==> src/rtl/d_jb_predict_if.sv <==
// Decode/execute-side bus of the jump/branch predictor: the decode instruction fields,
// the resolved-branch update from execute, and the decode/prediction results.
interface d_jb_predict_if #(
    parameter int unsigned PC_W = 32
);
    logic            i_con_valid;
    logic            i_con_stall;
    logic            i_con_flush;
    logic [5:0]      i_con_instru;
    logic [5:0]      i_con_func;
    logic            i_con_rt;
    logic            i_con_rs_ra;
    logic [PC_W-1:0] i_con_pc;
    logic [1:0]      o_con_jump;
    logic [2:0]      o_con_bop;
    logic            o_con_aluPC4;
    logic            o_con_pred_taken;
    logic            o_con_ras_hit;
    logic [PC_W-1:0] o_con_ras_addr;
    logic            i_ex_upd_valid;
    logic [PC_W-1:0] i_ex_upd_pc;
    logic            i_ex_upd_taken;
    logic            i_ex_upd_pred;
    logic            o_con_mispredict;

    modport master (
        output i_con_valid, i_con_stall, i_con_flush, i_con_instru, i_con_func,
               i_con_rt, i_con_rs_ra, i_con_pc,
               i_ex_upd_valid, i_ex_upd_pc, i_ex_upd_taken, i_ex_upd_pred,
        input  o_con_jump, o_con_bop, o_con_aluPC4, o_con_pred_taken,
               o_con_ras_hit, o_con_ras_addr, o_con_mispredict
    );

    modport slave (
        input  i_con_valid, i_con_stall, i_con_flush, i_con_instru, i_con_func,
               i_con_rt, i_con_rs_ra, i_con_pc,
               i_ex_upd_valid, i_ex_upd_pc, i_ex_upd_taken, i_ex_upd_pred,
        output o_con_jump, o_con_bop, o_con_aluPC4, o_con_pred_taken,
               o_con_ras_hit, o_con_ras_addr, o_con_mispredict
    );
endinterface

==> src/rtl/d_jb_predict.sv <==
// Decode-stage jump/branch decode with a 2-bit-counter branch history table,
// a circular return-address stack for jr $ra, and a registered mispredict flag.
module d_jb_predict #(
    parameter int unsigned PC_W      = 32,
    parameter int unsigned IDX_W     = 6,
    parameter int unsigned RAS_DEPTH = 4
) (
    input logic           i_clk,
    input logic           i_rst_n,
    d_jb_predict_if.slave bus
);
    localparam int unsigned BHT_N = 1 << IDX_W;
    localparam int unsigned PTR_W = (RAS_DEPTH > 1) ? $clog2(RAS_DEPTH) : 1;
    localparam int unsigned CNT_W = $clog2(RAS_DEPTH + 1);

    logic [1:0]      jump_c;
    logic [2:0]      bop_c;
    logic            pc4_c;
    logic            is_jr_c;
    logic            is_link_c;
    logic            accept_c;
    logic            push_c;
    logic            pop_c;

    logic [1:0]      bht_q [BHT_N];
    logic [1:0]      upd_ctr_c;
    logic [IDX_W-1:0] rd_idx_c;
    logic [IDX_W-1:0] wr_idx_c;

    logic [PC_W-1:0] ras_q [RAS_DEPTH];
    logic [PTR_W-1:0] top_q, top_d;
    logic [CNT_W-1:0] cnt_q, cnt_d;
    logic            mispredict_q, mispredict_d;
    logic            unused_pc_bits;

    // Instruction decode; independent of i_con_valid.
    always_comb begin
        jump_c    = 2'b00;
        bop_c     = 3'b000;
        pc4_c     = 1'b0;
        is_jr_c   = 1'b0;
        is_link_c = 1'b0;
        case (bus.i_con_instru)
            6'b000100: bop_c = 3'd1;
            6'b000101: bop_c = 3'd2;
            6'b000110: bop_c = 3'd3;
            6'b000111: bop_c = 3'd4;
            6'b000001: bop_c = bus.i_con_rt ? 3'd6 : 3'd5;
            6'b000010: jump_c = 2'b01;
            6'b000011: begin
                jump_c    = 2'b01;
                pc4_c     = 1'b1;
                is_link_c = 1'b1;
            end
            6'b000000: begin
                case (bus.i_con_func)
                    6'b001000: begin
                        jump_c  = 2'b10;
                        is_jr_c = 1'b1;
                    end
                    6'b001001: begin
                        jump_c    = 2'b10;
                        pc4_c     = 1'b1;
                        is_link_c = 1'b1;
                    end
                    default: jump_c = 2'b11;
                endcase
            end
            default: ;
        endcase
    end

    assign accept_c = bus.i_con_valid & ~bus.i_con_stall & ~bus.i_con_flush;
    assign push_c   = accept_c & is_link_c;
    assign pop_c    = accept_c & is_jr_c & bus.i_con_rs_ra & (cnt_q != '0);

    assign rd_idx_c = bus.i_con_pc[IDX_W+1:2];
    assign wr_idx_c = bus.i_ex_upd_pc[IDX_W+1:2];

    // Saturating counter step for the entry being trained.
    always_comb begin
        upd_ctr_c = bht_q[wr_idx_c];
        if (bus.i_ex_upd_taken) begin
            if (bht_q[wr_idx_c] != 2'b11) upd_ctr_c = bht_q[wr_idx_c] + 2'd1;
        end else begin
            if (bht_q[wr_idx_c] != 2'b00) upd_ctr_c = bht_q[wr_idx_c] - 2'd1;
        end
    end

    always_ff @(posedge i_clk) begin
        if (!i_rst_n) begin
            for (int i = 0; i < int'(BHT_N); i++) bht_q[i] <= 2'b01;
        end else if (bus.i_ex_upd_valid) begin
            bht_q[wr_idx_c] <= upd_ctr_c;
        end
    end

    // Full push advances onto the oldest slot, so overflow overwrites it naturally.
    always_comb begin
        top_d = top_q;
        cnt_d = cnt_q;
        if (push_c) begin
            top_d = (top_q == PTR_W'(RAS_DEPTH - 1)) ? '0 : top_q + PTR_W'(1);
            if (cnt_q != CNT_W'(RAS_DEPTH)) cnt_d = cnt_q + CNT_W'(1);
        end else if (pop_c) begin
            top_d = (top_q == '0) ? PTR_W'(RAS_DEPTH - 1) : top_q - PTR_W'(1);
            cnt_d = cnt_q - CNT_W'(1);
        end
    end

    always_ff @(posedge i_clk) begin
        if (!i_rst_n) begin
            top_q <= '0;
            cnt_q <= '0;
            for (int i = 0; i < int'(RAS_DEPTH); i++) ras_q[i] <= '0;
        end else begin
            top_q <= top_d;
            cnt_q <= cnt_d;
            if (push_c) ras_q[top_d] <= bus.i_con_pc + PC_W'(4);
        end
    end

    assign mispredict_d = bus.i_ex_upd_valid & (bus.i_ex_upd_taken ^ bus.i_ex_upd_pred);

    always_ff @(posedge i_clk) begin
        if (!i_rst_n) mispredict_q <= 1'b0;
        else          mispredict_q <= mispredict_d;
    end

    assign bus.o_con_jump       = jump_c;
    assign bus.o_con_bop        = bop_c;
    assign bus.o_con_aluPC4     = pc4_c;
    assign bus.o_con_pred_taken = (bop_c != 3'b000) & bht_q[rd_idx_c][1];
    assign bus.o_con_ras_hit    = is_jr_c & bus.i_con_rs_ra & (cnt_q != '0);
    assign bus.o_con_ras_addr   = (cnt_q != '0) ? ras_q[top_q] : '0;
    assign bus.o_con_mispredict = mispredict_q;

    assign unused_pc_bits = ^{bus.i_ex_upd_pc[PC_W-1:IDX_W+2], bus.i_ex_upd_pc[1:0],
                              bus.i_con_pc[1:0]};
endmodule

==> src/flat_wrapper.sv <==
// flat-port wrapper written by rule: the top's interface ports become plain ports
module d_jb_predict_flat 
#(
    parameter int unsigned PC_W      = 32,
    parameter int unsigned IDX_W     = 6,
    parameter int unsigned RAS_DEPTH = 4
)
  (i_clk, i_rst_n, bus_i_con_valid, bus_i_con_stall, bus_i_con_flush, bus_i_con_instru, bus_i_con_func, bus_i_con_rt, bus_i_con_rs_ra, bus_i_con_pc, bus_i_ex_upd_valid, bus_i_ex_upd_pc, bus_i_ex_upd_taken, bus_i_ex_upd_pred, bus_o_con_jump, bus_o_con_bop, bus_o_con_aluPC4, bus_o_con_pred_taken, bus_o_con_ras_hit, bus_o_con_ras_addr, bus_o_con_mispredict);
  d_jb_predict_if #(.PC_W(PC_W)) bus_i ();
  input logic i_clk;
  input logic i_rst_n;
  input wire logic [$bits(bus_i.i_con_valid)-1:0] bus_i_con_valid;
  input wire logic [$bits(bus_i.i_con_stall)-1:0] bus_i_con_stall;
  input wire logic [$bits(bus_i.i_con_flush)-1:0] bus_i_con_flush;
  input wire logic [$bits(bus_i.i_con_instru)-1:0] bus_i_con_instru;
  input wire logic [$bits(bus_i.i_con_func)-1:0] bus_i_con_func;
  input wire logic [$bits(bus_i.i_con_rt)-1:0] bus_i_con_rt;
  input wire logic [$bits(bus_i.i_con_rs_ra)-1:0] bus_i_con_rs_ra;
  input wire logic [$bits(bus_i.i_con_pc)-1:0] bus_i_con_pc;
  input wire logic [$bits(bus_i.i_ex_upd_valid)-1:0] bus_i_ex_upd_valid;
  input wire logic [$bits(bus_i.i_ex_upd_pc)-1:0] bus_i_ex_upd_pc;
  input wire logic [$bits(bus_i.i_ex_upd_taken)-1:0] bus_i_ex_upd_taken;
  input wire logic [$bits(bus_i.i_ex_upd_pred)-1:0] bus_i_ex_upd_pred;
  output wire logic [$bits(bus_i.o_con_jump)-1:0] bus_o_con_jump;
  output wire logic [$bits(bus_i.o_con_bop)-1:0] bus_o_con_bop;
  output wire logic [$bits(bus_i.o_con_aluPC4)-1:0] bus_o_con_aluPC4;
  output wire logic [$bits(bus_i.o_con_pred_taken)-1:0] bus_o_con_pred_taken;
  output wire logic [$bits(bus_i.o_con_ras_hit)-1:0] bus_o_con_ras_hit;
  output wire logic [$bits(bus_i.o_con_ras_addr)-1:0] bus_o_con_ras_addr;
  output wire logic [$bits(bus_i.o_con_mispredict)-1:0] bus_o_con_mispredict;
  assign bus_i.i_con_valid = bus_i_con_valid;
  assign bus_i.i_con_stall = bus_i_con_stall;
  assign bus_i.i_con_flush = bus_i_con_flush;
  assign bus_i.i_con_instru = bus_i_con_instru;
  assign bus_i.i_con_func = bus_i_con_func;
  assign bus_i.i_con_rt = bus_i_con_rt;
  assign bus_i.i_con_rs_ra = bus_i_con_rs_ra;
  assign bus_i.i_con_pc = bus_i_con_pc;
  assign bus_i.i_ex_upd_valid = bus_i_ex_upd_valid;
  assign bus_i.i_ex_upd_pc = bus_i_ex_upd_pc;
  assign bus_i.i_ex_upd_taken = bus_i_ex_upd_taken;
  assign bus_i.i_ex_upd_pred = bus_i_ex_upd_pred;
  assign bus_o_con_jump = bus_i.o_con_jump;
  assign bus_o_con_bop = bus_i.o_con_bop;
  assign bus_o_con_aluPC4 = bus_i.o_con_aluPC4;
  assign bus_o_con_pred_taken = bus_i.o_con_pred_taken;
  assign bus_o_con_ras_hit = bus_i.o_con_ras_hit;
  assign bus_o_con_ras_addr = bus_i.o_con_ras_addr;
  assign bus_o_con_mispredict = bus_i.o_con_mispredict;
  d_jb_predict #(.PC_W(PC_W), .IDX_W(IDX_W), .RAS_DEPTH(RAS_DEPTH)) u_core (.i_clk(i_clk), .i_rst_n(i_rst_n), .bus(bus_i));
endmodule
==> config.mk <==
export PLATFORM = ihp-sg13g2
export DESIGN_NAME = d_jb_predict_flat
export DESIGN_NICKNAME = d
export VERILOG_FILES = /design/src/rtl/d_jb_predict_if.sv /design/src/rtl/d_jb_predict.sv /design/src/flat_wrapper.sv
export SDC_FILE = /design/constraint.sdc
export NUM_CORES = 1
export LEC_CHECK = 0
export BUFFER_PORTS_ARGS = -buffer_cell sg13g2_buf_2
export CORE_UTILIZATION = 50
export DETAILED_ROUTE_END_ITERATION = 8
export PLACE_DENSITY = 0.79
export REMOVE_ABC_BUFFERS = 1
export SLEW_MARGIN = 20
export SYNTH_ARGS = -nofsm -noshare
export SYNTH_HDL_FRONTEND = slang
export SYNTH_SLANG_ARGS = --single-unit
==> constraint.sdc <==
create_clock -name i_clk -period 4.1 [get_ports i_clk]
set_input_delay 0.82 -clock i_clk [delete_from_list [all_inputs] [get_ports i_clk]]
set_output_delay 0.82 -clock i_clk [all_outputs]
set_load 0.1 [all_outputs]
==> ihp-sg13g2_excerpts/config.mk <==
# From ihp-sg13g2/config.mk (excerpt)
# A value set with ?= is a default, which the design's own settings replace.
export DONT_USE_CELLS += \
sg13g2_lgcp_1 \
sg13g2_sighold \
sg13g2_slgcp_1 \
sg13g2_dfrbp_2
export IO_PLACER_V ?= Metal2
export IO_PLACER_H ?= Metal3
export CORE_MARGIN ?= 17.5
export PLACE_DENSITY ?= 0.65
export MIN_ROUTING_LAYER    ?= Metal2
export MAX_ROUTING_LAYER    ?= Metal5
==> ihp-sg13g2_excerpts/tech.lef <==
# From ihp-sg13g2/lef/sg13g2_tech.lef (excerpt)
LAYER Metal2
  TYPE ROUTING ;
  DIRECTION VERTICAL ;
  PITCH 0.48 ;
  WIDTH 0.20 ;
END Metal2
LAYER Metal3
  TYPE ROUTING ;
  DIRECTION HORIZONTAL ;
  PITCH 0.42 ;
  WIDTH 0.20 ;
END Metal3
LAYER Metal4
  TYPE ROUTING ;
  DIRECTION VERTICAL ;
  PITCH 0.48 ;
  WIDTH 0.20 ;
END Metal4
LAYER Metal5
  TYPE ROUTING ;
  DIRECTION HORIZONTAL ;
  PITCH 0.42 ;
  WIDTH 0.20 ;
END Metal5
# From ihp-sg13g2/lef/sg13g2_stdcell.lef (excerpt)
SITE CoreSite
  CLASS CORE ;
  SIZE 0.48 BY 3.78 ;
END CoreSite
==> ihp-sg13g2_excerpts/setRC.tcl <==
# From ihp-sg13g2/setRC.tcl (excerpt)
# kohm/um and pF/um, for estimates until the routed wires are extracted.
set_layer_rc -layer Metal2 -resistance 2.53519E-03 -capacitance 1.69121E-04
set_layer_rc -layer Metal3 -resistance 1.54329E-03 -capacitance 1.82832E-04
set_layer_rc -layer Metal4 -resistance 6.31424E-04 -capacitance 1.66454E-04
set_layer_rc -layer Metal5 -resistance 6.84051E-04 -capacitance 8.57431E-05
set_wire_rc -signal -resistance 2.07259E-03 -capacitance 1.73072E-04
set_wire_rc -clock -resistance 2.48603E-03 -capacitance 1.44812E-04
==> ihp-sg13g2_excerpts/cells.lib <==
/* An excerpt, not the whole library; the values are those that the flow read. It holds, for a
   selection of cell families, the type with the most instances after synthesis (run 1). It also
   covers part of the worst setup path after synthesis (run 1). Delay tables are given for some arcs
   of that path. Of an arc's conditions, only those that set its delay on the path are kept. The
   other tables are samples, cut to their first index points. Other cells, attributes and tables are
   omitted. */
/* ihp-sg13g2/lib/sg13g2_stdcell_typ_1p20V_25C.lib */
library (sg13g2_stdcell_typ_1p20V_25C) {
  delay_model : table_lookup;
  capacitive_load_unit (1,pf);
  leakage_power_unit : "1pW";
  time_unit : "1ns";
  voltage_unit : "1V";
  nom_temperature : 25;
  nom_voltage : 1.2;
  operating_conditions (sg13g2_stdcell_typ_1p20V_25C) {
    process : 1;
    temperature : 25;
    voltage : 1.2;
  }
  power_lut_template (POWER_7x7ds1) {
    variable_1 : input_transition_time;
    variable_2 : total_output_net_capacitance;
  }
  lu_table_template (TIMING_DELAY_7x7ds1) {
    variable_1 : input_net_transition;
    variable_2 : total_output_net_capacitance;
  }
  power_lut_template (passive_POWER_7x1ds1) {
    variable_1 : input_transition_time;
  }
  cell (sg13g2_a21oi_1) {
    area : 9.072;
    pin (Y) {
      direction : "output";
      function : "!((A1*A2)+B1)";
      max_capacitance : 0.3;
      timing () {
        related_pin : "A2";
        timing_sense : negative_unate;
        timing_type : combinational;
        cell_rise (TIMING_DELAY_7x7ds1) {
          index_1 ("0.0186, 0.0966, 0.174, 0.3294, 0.6408, 1.263, 2.5074");
          index_2 ("0.001, 0.0234, 0.039, 0.0648, 0.108, 0.18, 0.3");
          values ( \
            "0.0549455, 0.186451, 0.276798, 0.42621, 0.675843, 1.09195, 1.7847", \
            "0.0831245, 0.219637, 0.310125, 0.459486, 0.709508, 1.12567, 1.81979", \
            "0.100136, 0.247476, 0.338835, 0.488364, 0.738427, 1.15533, 1.84734", \
            "0.12236, 0.296557, 0.393826, 0.546295, 0.796906, 1.21322, 1.90683", \
            "0.149599, 0.375366, 0.487611, 0.654506, 0.914106, 1.33362, 2.02739", \
            "0.180584, 0.486707, 0.627909, 0.826543, 1.11728, 1.56075, 2.26428", \
            "0.221985, 0.635455, 0.826465, 1.08257, 1.43728, 1.94731, 2.70578" \
          );
        }
      }
    }
    pin (A1) {
      direction : "input";
      capacitance : 0.00301392;
    }
    pin (A2) {
      direction : "input";
      capacitance : 0.00304949;
    }
    pin (B1) {
      direction : "input";
      capacitance : 0.00287829;
    }
  }
  cell (sg13g2_dfrbpq_1) {
    area : 48.9888;
    cell_leakage_power : 510.516;
    pin (Q) {
      direction : "output";
      function : "IQ";
      max_capacitance : 0.3;
    }
    pin (CLK) {
      direction : "input";
      capacitance : 0.00276968;
      internal_power () {
        rise_power (passive_POWER_7x1ds1) {
          index_1 ("0.0186, 0.0966");
          values ( \
            "0.0110468, 0.0106605" \
          );
        }
      }
    }
    pin (D) {
      direction : "input";
      capacitance : 0.00141962;
    }
    pin (RESET_B) {
      direction : "input";
      capacitance : 0.00508666;
    }
    ff (IQ,IQN) {
      clear : "RESET_B'";
      clocked_on : "CLK";
      next_state : "D";
    }
  }
  cell (sg13g2_mux4_1) {
    area : 38.1024;
    pin (X) {
      direction : "output";
      function : "(A0*(!S0*!S1))+(A1*(S0*!S1))+(A2*(!S0*S1))+(A3*(S0*S1))";
      max_capacitance : 0.3;
      timing () {
        related_pin : "S1";
        timing_sense : positive_unate;
        timing_type : combinational;
        when : "(!A1 * A3 * S0)";
        cell_rise (TIMING_DELAY_7x7ds1) {
          index_1 ("0.0186, 0.0966, 0.174, 0.3294, 0.6408, 1.263, 2.5074");
          index_2 ("0.001, 0.0234, 0.039, 0.0648, 0.108, 0.18, 0.3");
          values ( \
            "0.0714862, 0.151422, 0.196118, 0.268271, 0.388302, 0.58796, 0.920707", \
            "0.103251, 0.183296, 0.228265, 0.300632, 0.420646, 0.62035, 0.952918", \
            "0.123719, 0.20492, 0.25008, 0.322731, 0.442776, 0.642655, 0.975288", \
            "0.151927, 0.23645, 0.281738, 0.354364, 0.474943, 0.674875, 1.00739", \
            "0.190877, 0.283406, 0.328524, 0.401289, 0.521714, 0.72145, 1.05466", \
            "0.242441, 0.349965, 0.397112, 0.470307, 0.589741, 0.790534, 1.12287", \
            "0.310828, 0.439547, 0.492397, 0.568034, 0.689024, 0.890243, 1.22302" \
          );
        }
      }
    }
    pin (A0) {
      direction : "input";
      capacitance : 0.0027824;
    }
    pin (A1) {
      direction : "input";
      capacitance : 0.00275974;
    }
    pin (A2) {
      direction : "input";
      capacitance : 0.00278105;
    }
    pin (A3) {
      direction : "input";
      capacitance : 0.00284281;
    }
    pin (S0) {
      direction : "input";
      capacitance : 0.00824878;
    }
    pin (S1) {
      direction : "input";
      capacitance : 0.00501805;
    }
  }
  cell (sg13g2_nand3_1) {
    area : 9.072;
    cell_leakage_power : 87.1848;
    pin (Y) {
      direction : "output";
      function : "!(A*B*C)";
      max_capacitance : 0.3;
      timing () {
        related_pin : "B";
        timing_sense : negative_unate;
        timing_type : combinational;
        cell_rise (TIMING_DELAY_7x7ds1) {
          index_1 ("0.0186, 0.0966, 0.174, 0.3294, 0.6408, 1.263, 2.5074");
          index_2 ("0.001, 0.0234, 0.039, 0.0648, 0.108, 0.18, 0.3");
          values ( \
            "0.0295372, 0.0930953, 0.136422, 0.208544, 0.327595, 0.527243, 0.85908", \
            "0.057047, 0.136423, 0.18092, 0.252667, 0.372284, 0.571684, 0.903882", \
            "0.0721303, 0.171405, 0.220565, 0.294749, 0.414805, 0.614123, 0.946171", \
            "0.0919035, 0.226326, 0.287454, 0.373062, 0.500542, 0.702267, 1.03455", \
            "0.116275, 0.306293, 0.388494, 0.499949, 0.652717, 0.873069, 1.21365", \
            "0.142293, 0.409546, 0.527117, 0.676919, 0.880621, 1.15463, 1.53984", \
            "0.164137, 0.535143, 0.703779, 0.922972, 1.20536, 1.57533, 2.06682" \
          );
        }
      }
      internal_power () {
        related_pin : "C";
        rise_power (POWER_7x7ds1) {
          index_1 ("0.0186, 0.0966, 0.174");
          index_2 ("0.001, 0.0234");
          values ( \
            "0.00232837, 0.00234017", \
            "0.00211818, 0.00223454", \
            "0.00217747, 0.0021787" \
          );
        }
      }
    }
    pin (A) {
      direction : "input";
      capacitance : 0.00287977;
    }
    pin (B) {
      direction : "input";
      capacitance : 0.00300949;
    }
    pin (C) {
      direction : "input";
      capacitance : 0.00297917;
    }
  }
  cell (sg13g2_o21ai_1) {
    area : 9.072;
    cell_leakage_power : 126.64;
    pin (Y) {
      direction : "output";
      function : "!((A1+A2)*B1)";
      max_capacitance : 0.3;
    }
    pin (A1) {
      direction : "input";
      capacitance : 0.00337155;
    }
    pin (A2) {
      direction : "input";
      capacitance : 0.0033406;
    }
    pin (B1) {
      direction : "input";
      capacitance : 0.00320963;
    }
  }
}
After elaboration in Yosys (flattened, before gate mapping)
Memory sizes are Yosys's and may differ from the RTL's. A register that Yosys moved wholly into a read port is not among the register bits.
Index checks and enable logic that the tools add are counted.
- add/subtract/negate cells: 7
- eq/ne operators: 13
- multiplexer cells: 33
- bitwise operators: 13
- reductions and logical operators: 11
- operators with widths (operator ; number):
    2-to-1 mux 32 bit ; 2
    adder 32 x 3 -> 32 bit (second input constant) ; 1
    OR reduction 32 bit ; 1
    equality test 6 x 3 -> 1 bit (second input constant) ; 4
    2-to-1 mux 2 bit ; 11
    one-hot mux 3 bit (5 select lines) ; 1
    2-to-1 mux 1 bit ; 13
    equality test 6 x 2 -> 1 bit (second input constant) ; 2
    equality test 6 x 4 -> 1 bit (second input constant) ; 2
    AND 1 bit ; 10
    2-to-1 mux 3 bit ; 3
    equality test 6 x 1 -> 1 bit (second input constant) ; 1
    zero test 6 bit ; 1
    2-to-1 mux 6 bit ; 1
    nonzero test 3 bit ; 2
    OR reduction 2 bit ; 3
    adder 2 x 1 -> 2 bit (second input constant) ; 2
    != test 2 bit (second input constant) ; 2
    one-hot mux 2 bit (2 select lines) ; 1
    nonzero test 2 bit ; 2
    subtractor 2 x 1 -> 2 bit (second input constant) ; 2
    adder 3 x 1 -> 3 bit (second input constant) ; 1
    != test 3 bit (second input constant) ; 1
    subtractor 3 x 1 -> 3 bit (second input constant) ; 1
    6 further kinds ; 7
- register bits after elaboration: 6
- bits in writable memories: 256
- input bits: 86
- output and inout port bits: 41
- word-level logic and storage cells: 82
- memories kept: 2
- memory list (memory ; depth ; width ; read ports ; clocked after Yosys merged registers in ; write ports ; line ; RTL):
    u_core.bht_q ; 64 ; 2 ; 2 ; 0 ; 64 ; d_jb_predict.sv:25 ; logic [1:0] bht_q [BHT_N];
    u_core.ras_q ; 4 ; 32 ; 1 ; 1 ; 4 ; d_jb_predict.sv:30 ; logic [PC_W-1:0] ras_q [RAS_DEPTH];

Longest topological paths before layout
Gate-level depths: netlist (run 1).
- word-level depth: 9
- mapped depth: 13
- mapped depth without buffers: 7

Worst setup path after synthesis (run 1)
OpenSTA, ideal clock, no wires.
- kind: input to output
- start point: input bus_i_con_pc[2]
- end point: output bus_o_con_pred_taken
- arrival: 2.369 ns
- data required time: 3.280 ns
- path slack: 0.911 ns
- stages on the path: 9
- path buffers: 3
- cells stage by stage: buf_4 -> buf_1 -> buf_1 -> mux4_1 -> nand2_1 -> nand3_1 -> o21ai_1 -> mux2_1 -> a21oi_1
- longest elaborated chain between the ends: 2
- ends and longest elaborated chain (what ; line ; RTL):
    start: declaration ; flat_wrapper.sv:19 ; input wire logic [$bits(bus_i.i_con_pc)-1:0] bus_i_con_pc;
    memory read (64 x 2 bit) ; - ;
    AND 1 bit ; d_jb_predict.sv:133 ; assign bus.o_con_pred_taken = (bop_c != 3'b000) & bht_q[rd_idx_c][1];
    end: declaration ; flat_wrapper.sv:27 ; output wire logic [$bits(bus_i.o_con_pred_taken)-1:0] bus_o_con_pred_taken;
No other way between the ends.

Final worst setup path (run 1)
- start point: input bus_i_con_pc[3]
- end point: output bus_o_con_pred_taken
Same word-level chain as after synthesis.

The excerpt's cells in the synthesized netlist (run 1)
- instances and area (cell type ; number ; area (um^2)):
    dfrbpq_1 ; 262 ; 12835.1
    nand3_1 ; 187 ; 1696.5
    o21ai_1 ; 187 ; 1696.5
    a21oi_1 ; 79 ; 716.7
    mux4_1 ; 70 ; 2667.2
    types not in the excerpt (33) ; 693 ; 7026.1
    total ; 1478 ; 26637.9

Cell delays on the worst setup path before layout (run 1)
OpenSTA, ideal clock, no wires.
- kind: input to output
- input arrival: 0.8200 ns
- arc by arc (cell type ; pins ; transitions ; input slew (ns) ; load capacitance (pF) ; arc delay (ns) ; arrival at the output (ns)):
    buf_4 ; A -> X ; rise -> rise ; 0.0000 ; 0.0174 ; 0.0743 ; 0.8943
    buf_1 ; A -> X ; rise -> rise ; 0.0340 ; 0.0597 ; 0.2233 ; 1.1175
    buf_1 ; A -> X ; rise -> rise ; 0.2502 ; 0.0363 ; 0.2225 ; 1.3401
    mux4_1 ; S1 -> X ; rise -> rise ; 0.1570 ; 0.0031 ; 0.1268 ; 1.4669
    nand2_1 ; B -> Y ; rise -> fall ; 0.0399 ; 0.0029 ; 0.0500 ; 1.5168
    nand3_1 ; B -> Y ; fall -> rise ; 0.0613 ; 0.0033 ; 0.0520 ; 1.5688
    o21ai_1 ; B1 -> Y ; rise -> fall ; 0.0466 ; 0.0027 ; 0.0459 ; 1.6147
    mux2_1 ; A0 -> X ; fall -> fall ; 0.0514 ; 0.0030 ; 0.1172 ; 1.7319
    a21oi_1 ; A2 -> Y ; fall -> rise ; 0.0368 ; 0.1000 ; 0.6374 ; 2.3693
- arrival: 2.3693 ns
- data required time: 3.2800 ns
- path slack: 0.9107 ns

==> impl_results.md, run 1 <==
- CTS buffer count: 42
- Final setup TNS: 0 ns
- Core area: 52300 µm²
- Switching share of total power: 0.165
- Count leader, synth: dfrbpq_1
- Number of gates resized after CTS: 0
- Status: finished, final reports clean
- Clock transition at path regs: 0.02 ns
- Metal2 Use GR: 0.260
- NetSw: 0.00100 W
- Synth warn: 1
- Cell Rows: 60
- Dpl ws: 0.761 ns
- Lkg Pwr: 1490 nW
- Post-Route WL: 55000 µm
- First-pass GRT wire length: 85400 µm
- GRT Resource Usage Total: 0.100
- DRC Markers: 0
- Worst skew pair latency: 0.31 ns
- Final worst setup slack: 0.872 ns
- Post-DP HPWL: 41900 µm
- H-tree levels: 3
- Post-CTS setup buffers: 0
- Die area: 70700 µm²
- Fmax: 0.310 GHz
- CTS root buf: buf_8
- HP Start: u_core.ras_q[2][12]
- I/O pin cnt: 127
- Slew margin rel.: 0.727
- Share of cells above drive strength 1: 0.0836
- Final hold vios: 0
- Syn Inst Count: 1478
- Synth Area per Inst: 18.0 µm²
- Clock power share: 0.390
- Max-fanout violation count: 0
- Initial antenna violation count: 0
- CP Data Required Time: 3.28 ns
- R2R Setup Slk: 1.87 ns
- Compound-Gate Fraction of Synth Area: 0.128
- WL Metal2: 29500 µm
- Post-synth top cells: 262 x dfrbpq_1, 187 x nand3_1, 187 x o21ai_1
- Largest net degree at the start of global routing: 9
- Leading area contributor after synthesis: dfrbpq_1
- Final ANT Viol Nets: 0
- P per Cell Area: 194 nW/µm²
- Number of max-cap violations: 0
- First DRT Iteration DRCs: 767
- Final setup viols: 0
- Final Cell Area: 31200 µm²
- Worst reg2reg path depth: 11
- Post-synthesis cell type count: 38
- Initial Util: 0.510
- Hold path depth: 2
- Port buffer count: 100
- Max VDD drop: 0.00525 V
- Int Pwr: 0.00506 W
- Post-Syn Area: 26600 µm²
- Layout net count: 2005
- Mux share of post-synthesis cell area: 0.127
- Placed cell areas: 29200 µm²
- CP arrival: 2.41 ns
- DR vias/cell: 6.45
- GRT Metal4 Usage: 0.00512
- Via count: 12400
- Reg2reg end: u_core.bht_q[55][0]
- Metal3 usage in global routing: 0.148
- Clock tree from TritonCTS: built
- Pwr Total: 0.00607 W
- WL Metal3: 22700 µm
- Die X: 266 µm
- Register area share after synthesis: 0.482
- Routed wl Metal4: 2730 µm
- Crit-path cells: buf_2 > buf_1 > mux4_1 > o21ai_1 > a21oi_1 > mux2_1 > o21ai_1 > a21oi_1 > buf_2
- Crit share post-route: 0.787
- Main combinational cell family by area after synthesis: simple AND/OR/NAND/NOR gates
- Gate power share: 0.052
- XOR/XNOR share of the synthesized area: 0.0196
- Hold Path End: u_core.ras_q[2][12]
- CP max-delay cell: buf_1
- DR WL/cell: 28.6 µm
- RSZ-0062 raised after global routing: false
- Worst slew pin tran: 0.685 ns
- Synth top area share: 0.482
- Final Slew Violations: 0
- Register bit total from synthesis: 262
- Hold buffer count at CTS: 0
- Number of diodes: 0
- Busiest grt layer: Metal2
- Post-synthesis simple-gate area fraction: 0.179
- Total congestion overflow: 0
- Clk sinks: 262
- Post-synth top flop: dfrbpq_1
- Setup Skew: 0.0111 ns
- Number of global-route vias before repair: 12300
- Reg2Reg Launch Point: u_core.bht_q[63][0]
- Die Y: 266 µm
- Crit end category: primary output
- Ranking of synthesized cells by area: dfrbpq_1 48%, mux4_1 10%, nand3_1 6.4%
- Post-route minimum period: 3.23 ns
- Synth-to-Final Area Change: 17.2%
- Tap cell count: 0
- WS Path Type: input port to primary output
- Startpoint Class: input port
- Max Root-Sink Buffers: 3
- Hold Crit Class: flop to flop
- Max FO, Critical Path: 7
- CP max stage delay: 0.31 ns
- Seq pwr share: 0.558
- Drt first pass iters: 5
- RePlAce Congestion: 0.472
-- state kept, by name, indices dropped and copies added (netlist names) --
name                         cells
u_core.bht_q                   128
u_core.bus.o_con_mispredict      1
u_core.cnt_q                     3
u_core.ras_q                   128
u_core.top_q                     2
-- layout make-up --
type | count | area [µm²]
timing repair buffer | 282 | 2230
multi-input combinational | 1042 | 12100
tie | 262 | 1900
inverter | 27 | 154
clock inverter | 1 | 7.26
fill | 2643 | 21000
clock buffer | 49 | 2030
sequential | 262 | 12800
-- layer usage --
metal   vias up  share of wire
Metal2     5756           0.54
Metal5        -        0.00058
Metal4        6          0.050
Metal1     6229              -
Metal3      425           0.41
-- stage by stage --
stage	utilization	cells	hold slack (ns)
after floorplan	-	1593	0.266
after global placement	0.558	1875	0.275
after detailed placement	0.558	1875	0.282
after CTS	0.597	1925	0.289
after global routing	0.597	1925	0.300
final	0.597	1925	0.287
-- kinds of logic after synthesis --
family | after synthesis
compound gates | 354
xor+xnor | 36
buf+inv | 173
flops | 262
mux | 109
other cells | 1
simple gates | 543
-- worst max path at each step --
stage,slack (ns),start,cells after the start,end
after floorplan,-0.47,bus_i_ex_upd_pc[2],7,u_core.bht_q[5][0]
after global placement,0.83,bus_i_ex_upd_pc[2],15,u_core.bht_q[49][0]
after detailed placement,0.76,bus_i_ex_upd_pc[2],15,u_core.bht_q[52][0]
after CTS,0.89,bus_i_con_pc[3],9,bus_o_con_pred_taken
after global routing,0.79,bus_i_con_pc[3],9,bus_o_con_pred_taken
final,0.87,bus_i_con_pc[3],9,bus_o_con_pred_taken
-- power by group through the flow --
stage / clock network, W / registers, W / logic (W)
5_1_grt: 0.00246 / 0.00338 / 0.000346
6_report: 0.00237 / 0.00338 / 0.000318
4_1_cts: 0.00237 / 0.00338 / 0.000308
2_1_floorplan: 0 / 0.00341 / 0.000156
3_5_place_dp: 0 / 0.00341 / 0.000307
3_3_place_gp: 0 / 0.00341 / 0.000301
-- cell usage in the layout, fill, tap and decap left out, drive strengths merged, types with 70 or more instances in the layout --
cell type and n:
a21oi 79, a22oi 77, buf 331, dfrbpq 262, mux4 70, nand2 90, nand3 187, nor2 110
o21ai 187, tiehi 262
-- worst max-delay path: cells and delay by family --
kind	cells	cell delay (ns)
AO/OA/AOI/OAI	4	0.47
buffers and inverters	3	0.65
multiplexers	2	0.46
Power figures use the tool's default switching activity.
==> run 2, diff against run 1 <==
==> constraint.sdc (replaced) <==
create_clock -name i_clk -period 3.2 [get_ports i_clk]
set_input_delay 0.64 -clock i_clk [delete_from_list [all_inputs] [get_ports i_clk]]
set_output_delay 0.64 -clock i_clk [all_outputs]
set_load 0.1 [all_outputs]
==> impl_results.md, run 2 (same netlist as run 1, synthesis figures left out) <==
- Status: finished, final reports clean (unchanged)
- Final hold vios: 0 (unchanged)
- Die area: 70700 µm² (unchanged)
- Hold path depth: 2 (unchanged)
- Reg2reg end: u_core.ras_q[3][29] (was u_core.bht_q[55][0])
- Number of gates resized after CTS: 0 (unchanged)
- Post-Route WL: 55200 µm (was 55000 µm)
- Hold Crit Class: flop to flop (unchanged)
- Total congestion overflow: 0 (unchanged)
- DR vias/cell: 6.46 (was 6.45)
- CTS buffer count: 42 (unchanged)
- Worst slew pin tran: 0.623 ns (was 0.685 ns)
- Max Root-Sink Buffers: 3 (unchanged)
- Final setup viols: 0 (unchanged)
- Lkg Pwr: 1500 nW (was 1490 nW)
- Final Slew Violations: 0 (unchanged)
- Worst reg2reg path depth: 9 (was 11)
- CP max stage delay: 0.28 ns (was 0.31 ns)
- Pwr Total: 0.00777 W (was 0.00607 W)
- CTS root buf: buf_8 (unchanged)
- Number of diodes: 0 (unchanged)
- Final ANT Viol Nets: 0 (unchanged)
- HP Start: u_core.ras_q[2][28] (was u_core.ras_q[2][12])
- Reg2Reg Launch Point: u_core.cnt_q[0] (was u_core.bht_q[63][0])
- CP arrival: 2.07 ns (was 2.41 ns)
- P per Cell Area: 248 nW/µm² (was 194 nW/µm²)
- Final worst setup slack: 0.495 ns (was 0.872 ns)
- Die X: 266 µm (unchanged)
- Initial Util: 0.510 (unchanged)
- Biggest regs: u_core.bht_q: 128 flops, u_core.ras_q: 128 flops, u_core.cnt_q: 3 flops (unchanged)
- Largest net degree at the start of global routing: 9 (unchanged)
- CP Data Required Time: 2.56 ns (was 3.28 ns)
- Post-DP HPWL: 41900 µm (about the same)
- Clock tree from TritonCTS: built (unchanged)
- Slew margin rel.: 0.752 (was 0.727)
- DRC Markers: 0 (unchanged)
- Hold Path End: u_core.ras_q[2][28] (was u_core.ras_q[2][12])
- First-pass GRT wire length: 85400 µm (about the same)
- Via count: 12500 (was 12400)
- RSZ-0062 raised after global routing: false (unchanged)
- Number of max-cap violations: 0 (unchanged)
- DR WL/cell: 28.6 µm (about the same)
- Post-CTS setup buffers: 0 (unchanged)
- Clk sinks: 262 (unchanged)
- I/O pin cnt: 127 (unchanged)
- Startpoint Class: input port (unchanged)
- Post-route minimum period: 2.71 ns
- Final setup TNS: 0 ns (unchanged)
- Fmax: 0.370 GHz
- R2R Setup Slk: 1.02 ns (was 1.87 ns)
- Crit end category: primary output (unchanged)
- Drt first pass iters: 5 (unchanged)
- CP max-delay cell: mux4_1 (was buf_1)
- Layout net count: 2011 (was 2005)
- Dpl ws: 0.296 ns (was 0.761 ns)
- GRT Resource Usage Total: 0.101 (was 0.100)
- Max VDD drop: 0.00601 V (was 0.00525 V)
- Worst skew pair latency: 0.30 ns (was 0.31 ns)
- Hold buffer count at CTS: 0 (unchanged)
- Commonest non-fill, non-tap cells in the layout: 262 x dfrbpq_1, 262 x tiehi, 187 x nand3_1, 187 x o21ai_1, 175 x buf_1 (was 262 x dfrbpq_1, 262 x tiehi, 187 x nand3_1, 187 x o21ai_1, 182 x buf_1)
- Share of cells above drive strength 1: 0.0901 (was 0.0836)
- Clock transition at path regs: 0.03 ns (was 0.02 ns)
- Synth-to-Final Area Change: 17.5% (was 17.2%)
- Die Y: 266 µm (unchanged)
- Number of global-route vias before repair: 12300 (about the same)
- RePlAce Congestion: 0.468 (was 0.472)
- Max-fanout violation count: 0 (unchanged)
- Max FO, Critical Path: 7 (unchanged)
- Cell Rows: 60 (unchanged)
- First DRT Iteration DRCs: 799 (was 767)
- WS Path Type: input port to primary output (unchanged)
- Tap cell count: 0 (unchanged)
- Port buffer count: 100 (unchanged)
- H-tree levels: 3 (unchanged)
- Crit share post-route: 0.845
- Initial antenna violation count: 0 (unchanged)
- Crit-path cells: buf_2 > buf_1 > mux4_1 > mux2_1 > o21ai_1 > mux2_1 > a21oi_1 > buf_2 (was buf_2 > buf_1 > mux4_1 > o21ai_1 > a21oi_1 > mux2_1 > o21ai_1 > a21oi_1 > buf_2)
- Setup Skew: 0.00963 ns (was 0.0111 ns)
- Core area: 52300 µm² (unchanged)
[run 2: per-layer routing]
layer,global-route usage,wire length (µm),vias to the layer above
Metal1,-,-,6243
Metal2,0.260,28700,5725
Metal3,0.151,23000,503
Metal4,0.00573,3370,11
Metal5,0,118,-
[run 2: final cells by class]
class | instances | area (µm²)
Tie cell | 262 | 1900
Timing Repair Buffer | 288 | 2310
Clock buffer | 49 | 2030
Fill cell | 2636 | 21000
Multi-Input combinational cell | 1042 | 12100
Sequential cell | 262 | 12800
Inverter | 27 | 154
Clock inverter | 1 | 7.26
[run 2: metrics by stage]
stage,cell area [µm²],utilization,cells,hold WS (ns)
after detailed placement,29300,0.560,1881,0.280
after CTS,31300,0.599,1931,0.288
final,31300,0.599,1931,0.284
after floorplan,27000,-,1593,0.266
after global routing,31300,0.599,1931,0.302
after global placement,29300,0.560,1881,0.275
[run 2: how the worst max path moves through the flow]
stage,startpoint,end,slack [ns],depth (start not counted)
floorplan,bus_i_ex_upd_pc[2],u_core.bht_q[5][0],-1.19,7
global placement,bus_i_ex_upd_pc[3],u_core.bht_q[19][1],0.36,12
detailed placement,bus_i_ex_upd_pc[3],u_core.bht_q[21][1],0.30,12
CTS,bus_i_con_pc[2],bus_o_con_pred_taken,0.49,8
global route,bus_i_con_pc[3],bus_o_con_pred_taken,0.41,10
finish,bus_i_con_pc[2],bus_o_con_pred_taken,0.49,8
[run 2: power breakdown]
| part | internal [W] | switching (W) |
|---|---|---|
| registers | 0.00433 | 0.00000333 |
| logic | 0.000143 | 0.000267 |
| clock network | 0.00202 | 0.00101 |
[run 2: critical path, delay by kind of cell]
kind | cells | cell delay (ns)
compound gates | 2 | 0.24
buf+inv | 3 | 0.60
mux | 3 | 0.59
==> run 3, diff against run 2 <==
--- a/config.mk
+++ b/config.mk
@@ -8,7 +8,7 @@
 export BUFFER_PORTS_ARGS = -buffer_cell sg13g2_buf_2
 export CORE_UTILIZATION = 50
 export DETAILED_ROUTE_END_ITERATION = 8
-export PLACE_DENSITY = 0.79
+export PLACE_DENSITY = 0.82
 export REMOVE_ABC_BUFFERS = 1
 export SLEW_MARGIN = 20
 export SYNTH_ARGS = -nofsm -noshare
==> constraint.sdc (replaced) <==
create_clock -name i_clk -period 2.22 [get_ports i_clk]
set_input_delay 0.444 -clock i_clk [delete_from_list [all_inputs] [get_ports i_clk]]
set_output_delay 0.444 -clock i_clk [all_outputs]
set_load 0.1 [all_outputs]
==> impl_results.md, run 3 (same netlist as run 1, synthesis figures left out) <==
- Status: finished, final reports clean (unchanged)
- Via count: 12800 (was 12500)
- Worst skew pair latency: 0.31 ns (was 0.30 ns)
- Initial Util: 0.510 (unchanged)
- Metal3 usage in global routing: 0.157 (was 0.151)
- Slew margin rel.: 0.866 (was 0.752)
- Lkg Pwr: 1470 nW (was 1500 nW)
- Post-DP HPWL: 43800 µm (was 41900 µm)
- Port buffer count: 100 (unchanged)
- Dpl ws: -0.174 ns (was 0.296 ns)
- Initial antenna violation count: 0 (unchanged)
- Hold buffer count at CTS: 0 (unchanged)
- DRC Markers: 0 (unchanged)
- Post-layout util: 0.617 (was 0.599)
- Number of max-cap violations: 0 (unchanged)
- Final Slew Violations: 0 (unchanged)
- Worst Setup EP: u_core.bht_q[16][0] (was bus_o_con_pred_taken)
- Post-route minimum period: 2.12 ns
- Metal2 Use GR: 0.277 (was 0.260)
- CTS root buf: buf_8 (unchanged)
- R2R Setup Slk: 0.24 ns (was 1.02 ns)
- Max-fanout violation count: 0 (unchanged)
- Die area: 70700 µm² (unchanged)
- Biggest regs: u_core.bht_q: 128 flops, u_core.ras_q: 128 flops, u_core.cnt_q: 3 flops (unchanged)
- Crit path launch: bus_i_ex_upd_pc[3] (was bus_i_con_pc[2])
- Max FO, Critical Path: 8 (was 7)
- CTS buffer count: 42 (unchanged)
- Placed cell areas: 30200 µm² (was 29300 µm²)
- Synth-to-Final Area Change: 21.0% (was 17.5%)
- Hold Crit Class: flop to flop (unchanged)
- Worst reg2reg path depth: 9 (unchanged)
- Fill cell count: 2558 (was 2636)
- Max Root-Sink Buffers: 3 (unchanged)
- First-pass GRT wire length: 89900 µm (was 85400 µm)
- DR WL/cell: 29.6 µm (was 28.6 µm)
- Crit end category: flop (was primary output)
- Setup Skew: 0.0146 ns (was 0.00963 ns)
- Drt first pass iters: 5 (unchanged)
- GRT Resource Usage Total: 0.107 (was 0.101)
- Startpoint Class: input port (unchanged)
- Clock transition at path regs: 0.03 ns (about the same)
- Commonest non-fill, non-tap cells in the layout: 262 x dfrbpq_1, 262 x tiehi, 187 x nand3_1, 187 x o21ai_1, 148 x buf_1 (was 262 x dfrbpq_1, 262 x tiehi, 187 x nand3_1, 187 x o21ai_1, 175 x buf_1)
- Final worst setup slack: 0.103 ns (was 0.495 ns)
- Worst hold slack: 0.285 ns (was 0.284 ns)
- Worst slew pin tran: 0.336 ns (was 0.623 ns)
- Total congestion overflow: 0 (unchanged)
- Share of cells above drive strength 1: 0.121 (was 0.0901)
- Number of diodes: 0 (unchanged)
- Number of gates resized after CTS: 1 (was 0)
- Final setup viols: 0 (unchanged)
- DR vias/cell: 6.52 (was 6.46)
- CP Data Required Time: 2.40 ns (was 2.56 ns)
- Clock tree from TritonCTS: built (unchanged)
- Number of global-route vias before repair: 12800 (was 12300)
- Largest net degree at the start of global routing: 9 (unchanged)
- Die X: 266 µm (unchanged)
- H-tree levels: 3 (unchanged)
- Post-Route WL: 58300 µm (was 55200 µm)
- WS Path Type: input port to flop (was input port to primary output)
- P per Cell Area: 351 nW/µm² (was 248 nW/µm²)
- Fmax: 0.472 GHz
- Clk sinks: 262 (unchanged)
- Crit share post-route: 0.954
- GRT Metal4 Usage: 0.00518 (was 0.00573)
- Die Y: 266 µm (unchanged)
- Reg2reg end: u_core.ras_q[1][12] (was u_core.ras_q[3][29])
- Final hold vios: 0 (unchanged)
- Final Cell Area: 32200 µm² (was 31300 µm²)
- CP arrival: 2.30 ns (was 2.07 ns)
- Core area: 52300 µm² (unchanged)
- Post-CTS setup buffers: 0 (unchanged)
- Reg2Reg Launch Point: u_core.cnt_q[0] (unchanged)
- Max VDD drop: 0.00578 V (was 0.00601 V)
- Layout net count: 2048 (was 2011)
- Busiest grt layer: Metal2 (unchanged)
- Tap cell count: 0 (unchanged)
- RSZ-0062 raised after global routing: false (unchanged)
- RePlAce Congestion: 0.488 (was 0.468)
- Cell Rows: 60 (unchanged)
- Final ANT Viol Nets: 0 (unchanged)
- First DRT Iteration DRCs: 792 (was 799)
- Hold path depth: 2 (unchanged)
- I/O pin cnt: 127 (unchanged)
run 3: area by class of cell:
class,count,area (µm²),share of cell area
inverters,27,154,0.00479
tie cells,262,1900,0.0590
flip-flops and latches,262,12800,0.398
clock buffers,49,2030,0.0629
multi-input cells,1042,12100,0.374
clock inverters,1,7.26,0.000225
repair buffers,325,3240,0.100
run 3: how the worst min path moves through the flow:
stage | end | slack (ns) | from
after global routing | u_core.ras_q[2][25] | 0.29 | u_core.ras_q[2][25]
after CTS | u_core.ras_q[1][15] | 0.29 | u_core.ras_q[1][15]
after floorplan | u_core.ras_q[1][0] | 0.27 | u_core.ras_q[1][0]
final | u_core.ras_q[1][28] | 0.29 | u_core.ras_q[1][28]
after global placement | u_core.ras_q[1][24] | 0.27 | u_core.ras_q[1][24]
after detailed placement | u_core.ras_q[1][28] | 0.28 | u_core.ras_q[1][28]
run 3: worst max-delay path, stage by stage:
cell and delay (ns):
buf_2 0.16, buf_2 0.21, inv_2 0.17, buf_1 0.10
a221oi_1 0.14, or4_1 0.15, and4_1 0.19, nand2_1 0.08
buf_1 0.08, buf_2 0.13, buf_2 0.11, buf_1 0.14
a21oi_1 0.11, a22oi_1 0.08
run 3: through the flow:
stage                     setup TNS (ns)  power, W  cells
after floorplan                  -328.64   0.00659   1593
after global placement             -1.82   0.00696   1917
after detailed placement           -5.35   0.00697   1918
after CTS                              0    0.0113   1968
after global routing                   0    0.0115   1968
final                                  0    0.0113   1968
run 3: metal layers:
metal   part of all wire  vias up  wire (µm)
Metal2              0.53     5983      31000
Metal5           0.00074        -         43
Metal3              0.41      511      24000
Metal4             0.055        9       3210
Metal1                 -     6335          -
run 3: power breakdown:
part | switching (W) | internal (W)
Clock | 0.00147 | 0.00291
Combinational | 0.000407 | 0.000292
Sequential | 0.00000483 | 0.00624
